==> src/rtl/mac_accumulator.sv <==
// mac_accumulator: signed multiply-accumulate engine that computes one dot
// product per start request, seeded with a bias, with saturating accumulation.
//
// Ports
//   clk           single clock, rising edge
//   reset         synchronous active-high reset
//   start         one-cycle request to begin a dot product (honoured in IDLE only)
//   len           number of operand pairs, sampled with start
//   bias          signed initial accumulator value, sampled with start
//   in_valid      data_a/data_b pair valid
//   in_ready      pair accepted this cycle when in_valid is also high (ACCUM only)
//   data_a/b      signed operands
//   result        signed dot-product result, held until the next completion
//   result_valid  result holds a completed value (DONE)
//   result_ready  consumer takes the result
//   busy          high outside IDLE
//   overflow      sticky saturation flag, cleared by the next accepted start
//
// state | meaning
// ------+------------------------------------------------------------
// IDLE  | waiting for start; result keeps the last completed value
// ACCUM | accepting operand pairs until len pairs have been summed
// DONE  | result_valid high, waiting for result_ready
module mac_accumulator #(
    parameter int DATA_WIDTH = 18,
    parameter int ACC_WIDTH  = 48,
    parameter int LEN_WIDTH  = 10
) (
    input  logic                  clk,
    input  logic                  reset,
    input  logic                  start,
    input  logic [LEN_WIDTH-1:0]  len,
    input  logic [ACC_WIDTH-1:0]  bias,
    input  logic                  in_valid,
    output logic                  in_ready,
    input  logic [DATA_WIDTH-1:0] data_a,
    input  logic [DATA_WIDTH-1:0] data_b,
    output logic [ACC_WIDTH-1:0]  result,
    output logic                  result_valid,
    input  logic                  result_ready,
    output logic                  busy,
    output logic                  overflow
);

    localparam int PROD_WIDTH = 2 * DATA_WIDTH;
    localparam logic [ACC_WIDTH-1:0] ACC_MAX = {1'b0, {(ACC_WIDTH-1){1'b1}}};
    localparam logic [ACC_WIDTH-1:0] ACC_MIN = {1'b1, {(ACC_WIDTH-1){1'b0}}};

    typedef enum logic [1:0] {
        IDLE  = 2'd0,
        ACCUM = 2'd1,
        DONE  = 2'd2
    } state_t;

    state_t                 state;
    logic [ACC_WIDTH-1:0]   acc;
    logic [LEN_WIDTH-1:0]   count;
    logic [LEN_WIDTH-1:0]   len_q;

    logic signed [PROD_WIDTH-1:0] prod;
    logic [ACC_WIDTH-1:0]   prod_ext;
    logic [ACC_WIDTH-1:0]   sum;
    logic [ACC_WIDTH-1:0]   acc_next;
    logic                   sum_ovf;
    logic                   last_pair;

    // Operands are widened as signed values before the multiply so the
    // product keeps full precision; the signed cast then sign-extends it.
    assign prod     = PROD_WIDTH'($signed(data_a)) * PROD_WIDTH'($signed(data_b));
    assign prod_ext = ACC_WIDTH'(prod);
    assign sum      = acc + prod_ext;

    // Two's-complement overflow: addends share a sign that the sum lost.
    // The direction of saturation follows the sign of the addends.
    assign sum_ovf  = (acc[ACC_WIDTH-1] == prod_ext[ACC_WIDTH-1]) &&
                      (sum[ACC_WIDTH-1] != acc[ACC_WIDTH-1]);
    assign acc_next = sum_ovf ? (acc[ACC_WIDTH-1] ? ACC_MIN : ACC_MAX) : sum;

    // len_q is never zero while in ACCUM, so len_q-1 cannot wrap there.
    assign last_pair = (count == len_q - LEN_WIDTH'(1));

    assign in_ready = (state == ACCUM);
    assign busy     = (state != IDLE);

    always_ff @(posedge clk) begin
        if (reset) begin
            state        <= IDLE;
            acc          <= '0;
            count        <= '0;
            len_q        <= '0;
            result       <= '0;
            result_valid <= 1'b0;
            overflow     <= 1'b0;
        end else begin
            case (state)
                IDLE: begin
                    if (start) begin
                        acc      <= bias;
                        count    <= '0;
                        len_q    <= len;
                        overflow <= 1'b0;
                        if (len == '0) begin
                            result       <= bias;
                            result_valid <= 1'b1;
                            state        <= DONE;
                        end else begin
                            state <= ACCUM;
                        end
                    end
                end
                ACCUM: begin
                    if (in_valid) begin
                        acc   <= acc_next;
                        count <= count + LEN_WIDTH'(1);
                        if (sum_ovf) begin
                            overflow <= 1'b1;
                        end
                        if (last_pair) begin
                            result       <= acc_next;
                            result_valid <= 1'b1;
                            state        <= DONE;
                        end
                    end
                end
                DONE: begin
                    // start is deliberately not looked at here; a start that
                    // coincides with the hand-off is dropped.
                    if (result_ready) begin
                        result_valid <= 1'b0;
                        state        <= IDLE;
                    end
                end
                default: begin
                    state <= IDLE;
                end
            endcase
        end
    end

endmodule
==> config.mk <==
export PLATFORM = ihp-sg13g2
export DESIGN_NAME = mac_accumulator
export DESIGN_NICKNAME = d
export VERILOG_FILES = /design/src/rtl/mac_accumulator.sv
export SDC_FILE = /design/constraint.sdc
export NUM_CORES = 1
export LEC_CHECK = 0
export BUFFER_PORTS_ARGS = -buffer_cell sg13g2_buf_2
export CAP_MARGIN = 20
export CORE_MARGIN = 20
export CORE_UTILIZATION = 45
export CTS_CLUSTER_DIAMETER = 80
export DETAILED_ROUTE_END_ITERATION = 7
export PLACE_DENSITY_LB_ADDON = 0.15
export SLEW_MARGIN = 10
export SYNTH_ARGS = -nofsm -noshare
export SYNTH_HDL_FRONTEND = slang
export SYNTH_SLANG_ARGS = --single-unit
==> constraint.sdc <==
create_clock -name clk -period 5.6 [get_ports clk]
set_input_delay 0.56 -clock clk [delete_from_list [all_inputs] [get_ports clk]]
set_output_delay 0.56 -clock clk [all_outputs]
set_load 0.02 [all_outputs]
==> qor.yml, run 1 <==
worst_setup_path:
  cp.required_ns: 5.74
  cp_common_cell: "o21ai_1"
  worstPathArrival_ns: 5.87
  crit_path_max_fanout: 6
  slowest_stage: "or4_1"
  crit_type: "input pin to flip-flop"
  startpoint_type: "input pin"
  worst_setup_path_end_kind: "flip-flop"
  cpPeakStageDelay_ns: 0.24
grt:
  grtUsageTotal_pct: 10.88
  grt_max_degree: 17
  grt-ovfl-total: 0
  grt_pass1_vias: 32058
  grt_antenna_before_repair: 0
  grt_pass1_wl_um: 189900
cells_and_area:
  nets: 6148
  syn_to_final_growth_pct: 32.52
  fin_cells: 6055
  antennaDiodeCount: 0
  fillers: 6432
  final_layout_size_suffix_gt1_share_pct: 13.10
sta:
  tightest_slew_ns: 0.4414
  finClkSkew_ns: 0.007419
  rsz0062_at_grt: "true"
  max_freq_ghz: 0.1746
  fin_crit_sh_pct: 102.3
  hold_viol: 0
  report.final.slew_viol_count: 0
  final.min_clock_period_ns: 5.728
  drv_fanout: 1
  relSlewSlack_pct: 82.40
  finalWorstSetupSlack_ns: -0.1282
  setup_viol: 70
outcome:
  violations: "fanout limit, setup timing"
  outcome: "finished, violations left"
routing:
  vias_per_cell: 5.440
  ant_nets: 0
  finalWirelength_um: 120300
  drc: 0
  drtPass1Iterations: 5
  drt_iter0_drc: 1405
  vias: 32938
  wl_per_cell_um: 19.87
place:
  port_buffers: 150
  preCtsSetupSlack_ns: -0.5136
  dp_cells: 5825
  gp_routability_congestion: 0.5006
  dpl.hpwl_um: 100200
synthesis:
  synth_seq_area_share_pct: 11.85
  synth_area_mm2: 0.04959
  yosys.area.top_type: "xnor2_1"
  yosysMostFrequentCell: "nand2_1"
  synth_top_cell_area_share_pct: 15.19
  synth_ff_type: "dfrbpq_1"
  synth.area.top_cells: "xnor2_1 15%, dfrbpq_1 12%, nand2_1 11%"
  syn-mean-instance-area_um2: 11.19
  yosysWarnings: 1
  synth_common_cells: "742 x nand2_1, 519 x xnor2_1, 414 x o21ai_1"
  ys_ff_latch: 120
  synth_cell_type_count: 39
  netlist_instances: 4430
clock_tree:
  worstSkewPairLatency_ns: 0.28
  cts_max_level: 5
  cts_tree: "done"
  cts_buffer_depth: 3
  clockRootBuffer: "buf_16"
  cts.sinks: 120
  ctsHoldBuffers: 0
  cts_buffers: 49
  path_clk_slew_ns: 0.02
worst_hold_path:
  hp-class: "flip-flop to flip-flop"
floorplanning:
  io_pins: 151
  start_util_pct: 45.47
  taps: 0
  die_w_um: 372.0
  die-area_mm2: 0.1384
  rows: 87
  core_mm2: 0.1091
  die_h_um: 372.0
run:
  cap_violations: 0
cells by family (layout without fill, tap and decap cells):
logic type / count (synthesis) / count (layout) / synth area share, %
xor+xnor: 725 / 725 / 21.22
compound gates: 1094 / 1094 / 21.86
buf+inv: 611 / 2117 / 12.23
mux: 33 / 33 / 1.207
simple gates: 1846 / 1846 / 31.61
flops: 120 / 120 / 11.85
other cells: 1 / 120 / 0.01464
final cells by class:
class	count	area, um2	share of cell area (%)
clock buffers	49	2223	3.382
clock inverters	8	43.55	0.06626
inverters	122	665.9	1.013
multi-input cells	3698	38810	59.05
flip-flops and latches	120	5879	8.945
tie cells	120	870.9	1.325
repair buffers	1938	17230	26.22
flip-flops by register name (all words and copies together) (netlist names):
register / count
result_valid: 1
result: 48
len_q: 10
overflow: 1
count: 10
state: 2
acc: 48
worst paths after layout:
check	from	to	slack [ns]	cells past startpoint
worst max-delay path	data_b[3]	result[45]	-0.13	45
worst min-delay path	result[13]	result[13]	0.29	2
worst max register to register	acc[0]	result[36]	0.47	41
worst min register to register	result[13]	result[13]	0.29	2
layer usage:
layer | share of wire [%] | wire length, um | GRT usage, % | up-vias
Metal3 | 46 | 54870 | 18.64 | 604
Metal2 | 51 | 61880 | 25.35 | 14366
Metal4 | 2.9 | 3505 | 0.1374 | 4
Metal1 | - | - | - | 17964
Metal5 | 0.030 | 36 | 0 | -
worst max-delay path: cells and delay by family:
| family | cells | cell delay (ns) |
|---|---|---|
| AO/OA/AOI/OAI | 17 | 2.05 |
| AND/OR/NAND/NOR | 10 | 1.30 |
| buffers and inverters | 11 | 1.17 |
| XOR/XNOR | 7 | 0.81 |
placed cells by master, fill, tap and decap left out, types with 97 or more instances in the layout:
master / synthesis / layout
buf_2: 80 / 334
inv_1: 122 / 129
xor2_1: 206 / 206
o21ai_1: 414 / 414
and2_1: 117 / 112
a21o_1: 105 / 104
or2_1: 100 / 100
dfrbpq_1: 120 / 120
nand2_1: 742 / 703
nand2b_1: 97 / 97
a22oi_1: 127 / 127
xnor2_1: 519 / 519
nor2_1: 293 / 262
buf_8: 63 / 110
buf_1: 291 / 1448
a21oi_2: 4 / 114
tiehi: 1 / 120
a21oi_1: 391 / 281
through the flow:
step / TNS, ns / area [um2] / utilization, % / hold slack (ns)
floorplan: -0.5609 / 50710 / - / 0.2732
global placement: -31.64 / 60070 / 55.07 / 0.2872
detailed placement: -41.14 / 60070 / 55.07 / 0.2902
CTS: 0 / 63300 / 58.03 / 0.2962
global route: -39.80 / 65720 / 60.25 / 0.3054
finish: -2.730 / 65720 / 60.25 / 0.2945
timing repair:
item | CTS | global route
gates cloned | 0 | 0
endpoints found under the setup margin | 97 | 97
setup buffers | 77 | 100
pin swaps | 97 | 262
gates resized for setup | 62 | 292
Power of run 1 is not shown: default switching activity piles up to over one toggle a cycle in this logic, so the estimate is an artifact.
==> run 2: changes to the inputs <==
CORE_ASPECT_RATIO = 1.75   (was default)
CTS_BUF_LIST = sg13g2_buf_8   (was default)
==> run 2 against run 1 <==
The run still ends with fanout limit, setup timing unresolved. Worst hold slack is essentially flat. Critical path depth grew 1. Global-route usage grew 0.43 points. Fmax shrank 2.4%. Highest routed layer unchanged.
==> qor.yml, run 2 (synthesis results as in run 1) <==
outcome:
  outcome: "finished, violations left"  # unchanged
  violations: "fanout limit, setup timing"  # unchanged
sta:
  relSlewSlack_pct: 78.39  # was 82.40%
  setup_viol: 97  # was 70
  drv_fanout: 1  # unchanged
  final.min_clock_period_ns: 5.867  # was 5.728 ns
  finalWorstSetupSlack_ns: -0.2670  # was -0.1282 ns
  report.final.slew_viol_count: 0  # unchanged
  rsz0062_at_grt: "true"  # unchanged
  fin_setup_tns_ns: -20.14  # was -2.730 ns
  hold_viol: 0  # unchanged
  finClkSkew_ns: 0.01664  # was 0.007419 ns
  tightest_slew_ns: 0.5418  # was 0.4414 ns
  hold_ws_ns: 0.2950  # was 0.2945 ns
  max_freq_ghz: 0.1704  # was 0.1746 GHz
  fin_crit_sh_pct: 104.8  # was 102.3%
floorplanning:
  start_util_pct: 45.53  # was 45.47%
  io_pins: 151  # unchanged
  taps: 0  # unchanged
  rows: 115  # was 87
  die-area_mm2: 0.1394  # was 0.1384 mm2
  die_w_um: 291.0  # was 372.0 um
  die_h_um: 479.2  # was 372.0 um
  core_mm2: 0.1089  # was 0.1091 mm2
worst_setup_path:
  rrSetupSlack_ns: 0.31  # was 0.47 ns
  crit_type: "input pin to flip-flop"  # unchanged
  worst_setup_path_end_kind: "flip-flop"  # unchanged
  startpoint_type: "input pin"  # unchanged
  cpPeakStageDelay_ns: 0.25  # was 0.24 ns
  cp.required_ns: 5.79  # was 5.74 ns
  slowest_stage: "xor2_1"  # was or4_1
  cp_common_cell: "o21ai_1"  # unchanged
  worstPathArrival_ns: 6.06  # was 5.87 ns
  crit_path_max_fanout: 7  # was 6
cells_and_area:
  syn_to_final_growth_pct: 30.98  # was 32.52%
  fin_cells: 6107  # was 6,055
  antennaDiodeCount: 0  # unchanged
  nets: 6200  # was 6,148
  final_layout_size_suffix_gt1_share_pct: 11.56  # was 13.10%
  final_cell_mix: "1,524 x buf_1, 708 x nand2_1, 519 x xnor2_1"  # was 1,448 x buf_1, 703 x nand2_1, 519 x xnor2_1
  final_common_cell: "buf_1"  # unchanged
  top_regs: "acc x48, result x48"  # unchanged
  fillers: 6586  # was 6,432
  final_area_mm2: 0.06496  # was 0.06572 mm2
routing:
  top_layer_used: "Metal5"  # unchanged
  metal3WireLength_um: 40560  # was 54,870 um
  drtPass1Iterations: 5  # unchanged
  wl_per_cell_um: 20.21  # was 19.87 um
  vias: 33977  # was 32,938
  vias_per_cell: 5.564  # was 5.440
  ant_nets: 0  # unchanged
  drc: 0  # unchanged
  metal4_length_um: 9651  # was 3505 um
  finalWirelength_um: 123400  # was 120,300 um
  drt_iter0_drc: 2219  # was 1,405
  wirelength_metal2_um: 73160  # was 61,880 um
clock_tree:
  ctsHoldBuffers: 0  # unchanged
  cts_buffer_depth: 3  # unchanged
  path_clk_slew_ns: 0.03  # was 0.02 ns
  cts_tree: "done"  # unchanged
  worstSkewPairLatency_ns: 0.31  # was 0.28 ns
  clockRootBuffer: "buf_8"  # was buf_16
  cts_buffers: 49  # unchanged
  cts_max_level: 5  # unchanged
  cts.sinks: 120  # unchanged
worst_hold_path:
  hp-class: "flip-flop to flip-flop"  # unchanged
place:
  post_dp_cell_area_mm2: 0.05972  # was 0.06007 mm2
  dpl.hpwl_um: 103500  # was 100,200 um
  gp_routability_congestion: 0.5160  # was 0.5006
  port_buffers: 150  # unchanged
  dp_cells: 5800  # was 5,825
grt:
  grt-ovfl-total: 0  # unchanged
  grt_pass1_wl_um: 193200  # was 189,900 um
  grt_antenna_before_repair: 0  # unchanged
  grtUsageTotal_pct: 11.31  # was 10.88%
  grt_max_degree: 17  # unchanged
  grt_pass1_vias: 30901  # was 32,058
run:
  cap_violations: 0  # unchanged
run 2: cell types whose count changed in the layout (fill, tap and decap cells not counted), moves of 5 or more:
cell	change
nand2_1	+5
buf_2	-31
nand2_2	-5
buf_1	+76
buf_8	+54
a21oi_1	+33
nor2_2	-16
a21oi_2	-33
buf_16	-43
nor2_1	+16
run 2: final cells by class:
class                           instances  area [um2]  area share (%)
Multi-Input combinational cell       3698       38510           59.28
Clock inverter                          8       43.55         0.06704
Inverter                              122       665.9           1.025
Tie cell                              120       870.9           1.341
Clock buffer                           49        1156           1.779
Timing Repair Buffer                 1990       17840           27.46
Sequential cell                       120        5879           9.050
run 2: critical path: cells and delay by family:
kind / cells / cell delay [ns]
xor+xnor: 7 / 1.14
compound gates: 14 / 1.76
buf+inv: 12 / 1.19
simple gates: 13 / 1.43
run 2: repair_timing:
| item | CTS | global route |
|---|---|---|
| endpoints found under the hold margin | 0 | 0 |
| pin swaps | 138 | 209 |
| setup endpoints to repair | 97 | 97 |
| setup buffers | 195 | 85 |
| gates resized for setup | 154 | 170 |
run 2: metrics by stage:
| stage | setup slack, ns | utilization [%] |
|---|---|---|
| 2_1_floorplan | -0.1900 | - |
| 3_3_place_gp | -0.6592 | 54.83 |
| 3_5_place_dp | -0.7208 | 54.83 |
| 4_1_cts | -0.003718 | 58.10 |
| 5_1_grt | -0.7143 | 59.64 |
| 6_report | -0.2670 | 59.64 |
run 2: worst paths after layout:
| path | from | endpoint | cells past startpoint |
|---|---|---|---|
| hold reg to reg | result[25] | result[25] | 2 |
| setup / recovery | data_a[9] | acc[43] | 46 |
| setup reg to reg | acc[0] | result[36] | 40 |
| hold / removal | result[25] | result[25] | 2 |
run 2: metal layers:
metal	up-vias	GRT usage, %
Metal3	1137	13.47
Metal2	14755	33.14
Metal1	18080	-
Metal4	5	0.8176
Metal5	-	0
Power of run 2 is left out for the same reason.
==> run 3: changes to the inputs <==
PLACE_DENSITY = 0.72   (was default)
PLACE_DENSITY_LB_ADDON = default   (was 0.15)
RECOVER_POWER = 50   (was default)
SKIP_LAST_GASP = 1   (was default)
==> run 3 against run 2 <==
The flow still finishes with violations (fanout limit, setup timing). Setup slack worse by 0.12 ns. Sequential share of layout area is 0.16 points higher. Critical endpoint is now result[27]. Core utilization is 1.1 points lower. First-iteration DRC count is 11% higher. Global-route usage is 0.44 points lower. Cell count is 2.3% lower. Die area stayed put. Routed wire length is 0.52% higher. Clock skew is 0.0083 ns lower.
==> qor.yml, run 3 (synthesis results as in run 1) <==
worst_setup_path:
  ff2ff_path_depth: 46  # was 40
  cp_common_cell: "buf_1"  # was o21ai_1
  rrSetupSlack_ns: 0.30  # was 0.31 ns
  critPathBufInv: 22  # was 12
  worst_setup_path_end_kind: "flip-flop"  # unchanged
  slowest_stage: "or4_1"  # was xor2_1
  worstPathArrival_ns: 6.16  # was 6.06 ns
  reg2reg_to: "result[27]"  # was result[36]
  crit_family: "buffers and inverters"  # was compound AO/OA/AOI/OAI gates
  r2r-start: "acc[0]"  # unchanged
  cp.required_ns: 5.77  # was 5.79 ns
  startpoint_type: "input pin"  # unchanged
  cpPeakStageDelay_ns: 0.26  # was 0.25 ns
  crit_type: "input pin to flip-flop"  # unchanged
  crit_path_max_fanout: 7  # unchanged
clock_tree:
  cts_buffers: 49  # unchanged
  cts.sinks: 120  # unchanged
  clockRootBuffer: "buf_8"  # unchanged
  cts_tree: "done"  # unchanged
  worstSkewPairLatency_ns: 0.30  # was 0.31 ns
  cts_max_level: 5  # unchanged
  cts_buffer_depth: 3  # unchanged
  path_clk_slew_ns: 0.02  # was 0.03 ns
sta:
  hold_viol: 0  # unchanged
  tightest_slew_ns: 0.4215  # was 0.5418 ns
  rsz0062_at_grt: "true"  # unchanged
  setup_viol: 97  # unchanged
  drv_fanout: 1  # unchanged
  report.final.slew_viol_count: 0  # unchanged
  relSlewSlack_pct: 83.19  # was 78.39%
  finClkSkew_ns: 0.008319  # was 0.01664 ns
  final.min_clock_period_ns: 5.991  # was 5.867 ns
  fin_crit_sh_pct: 107.0  # was 104.8%
  max_freq_ghz: 0.1669  # was 0.1704 GHz
  finalWorstSetupSlack_ns: -0.3912  # was -0.2670 ns
routing:
  drt_iter0_drc: 2462  # was 2,219
  vias_per_cell: 5.831  # was 5.564
  finalWirelength_um: 124000  # was 123,400 um
  drtPass1Iterations: 5  # unchanged
  wl_per_cell_um: 20.78  # was 20.21 um
  ant_nets: 0  # unchanged
  vias: 34800  # was 33,977
  drc: 0  # unchanged
cells_and_area:
  antennaDiodeCount: 0  # unchanged
  syn_to_final_growth_pct: 28.64  # was 30.98%
  seq_area_mm2: 0.005879  # unchanged
  nets: 6061  # was 6,200
  final_common_cell: "buf_1"  # unchanged
  fin_cells: 5968  # was 6,107
  multi_input_area_mm2: 0.03864  # was 0.03851 mm2
  final_area_mm2: 0.06380  # was 0.06496 mm2
  fillers: 6331  # was 6,586
  final_layout_size_suffix_gt1_share_pct: 11.54  # was 11.56%
  utilization_pct: 58.57  # was 59.64%
  final_cell_mix: "1,427 x buf_1, 710 x nand2_1, 519 x xnor2_1"  # was 1,524 x buf_1, 708 x nand2_1, 519 x xnor2_1
  top_regs: "acc x48, result x48"  # unchanged
floorplanning:
  rows: 115  # unchanged
  core_mm2: 0.1089  # unchanged
  die_w_um: 291.0  # unchanged
  die-area_mm2: 0.1394  # unchanged
  taps: 0  # unchanged
  start_util_pct: 45.53  # unchanged
  io_pins: 151  # unchanged
  die_h_um: 479.2  # unchanged
grt:
  grt_antenna_before_repair: 0  # unchanged
  grt-ovfl-total: 0  # unchanged
  grt_pass1_wl_um: 188900  # was 193,200 um
  grtUsageTotal_pct: 10.86  # was 11.31%
  grt_max_degree: 17  # unchanged
  grt_pass1_vias: 30779  # was 30,901
place:
  dp_cells: 5726  # was 5,800
  preCtsSetupSlack_ns: -0.6170  # was -0.7208 ns
  post_dp_cell_area_mm2: 0.05902  # was 0.05972 mm2
  port_buffers: 150  # unchanged
  dpl.hpwl_um: 100700  # was 103,500 um
  gp_routability_congestion: 0.5303  # was 0.5160
outcome:
  outcome: "finished, violations left"  # unchanged
  violations: "fanout limit, setup timing"  # unchanged
run:
  cap_violations: 0  # unchanged
worst_hold_path:
  holdPathEnd: "result[6]"  # was result[25]
  hold_start: "result[6]"  # was result[25]
  holdPathStages: 2  # unchanged
  hp-class: "flip-flop to flip-flop"  # unchanged
[run 3: worst max-delay path by stage]
stage          startpoint         end  slack (ns)  depth (start not counted)
2_1_floorplan   data_b[2]     acc[36]       -0.19                         45
3_3_place_gp    data_b[2]     acc[16]       -0.51                         43
3_5_place_dp    data_b[2]  result[36]       -0.62                         38
4_1_cts         data_a[3]  result[36]       -0.03                         41
5_1_grt         data_a[0]  result[27]       -0.76                         49
6_report        data_a[3]  result[27]       -0.39                         51
[run 3: layout make-up]
type	count	area share (%)
tie	120	1.365
sequential	120	9.215
timing repair buffer	1851	25.93
inverter	122	1.041
multi-input combinational	3698	60.57
clock inverter	8	0.06826
clock buffer	49	1.812
[run 3: tightest hold or removal path: stages, from the launching register on]
cell      delay (ns)
dfrbpq_1        0.17
nand2_1         0.04
a21oi_1         0.05
[run 3: what timing repair did]
item,CTS,global route
resized for setup,75,251
cloned,0,0
endpoints found under the setup margin,97,97
setup buffers,81,114
pin swaps,75,243
hold buffers,0,0
[run 3: layer usage]
metal,share of wire (%),track usage [%],wire length (um),vias to the layer above
Metal5,0.024,0,30,-
Metal4,10,0.7900,12810,6
Metal3,33,13.16,41420,1675
Metal2,56,31.56,69780,15313
Metal1,-,-,-,17806
[run 3: stage by stage]
stage          hold WS (ns)  TNS [ns]
2_1_floorplan        0.2732   -0.5609
3_3_place_gp         0.2850    -37.41
3_5_place_dp         0.2914    -45.85
4_1_cts              0.3005  -0.06008
5_1_grt              0.3106    -55.53
6_report             0.2995    -23.50
Power of run 3 is left out for the same reason.
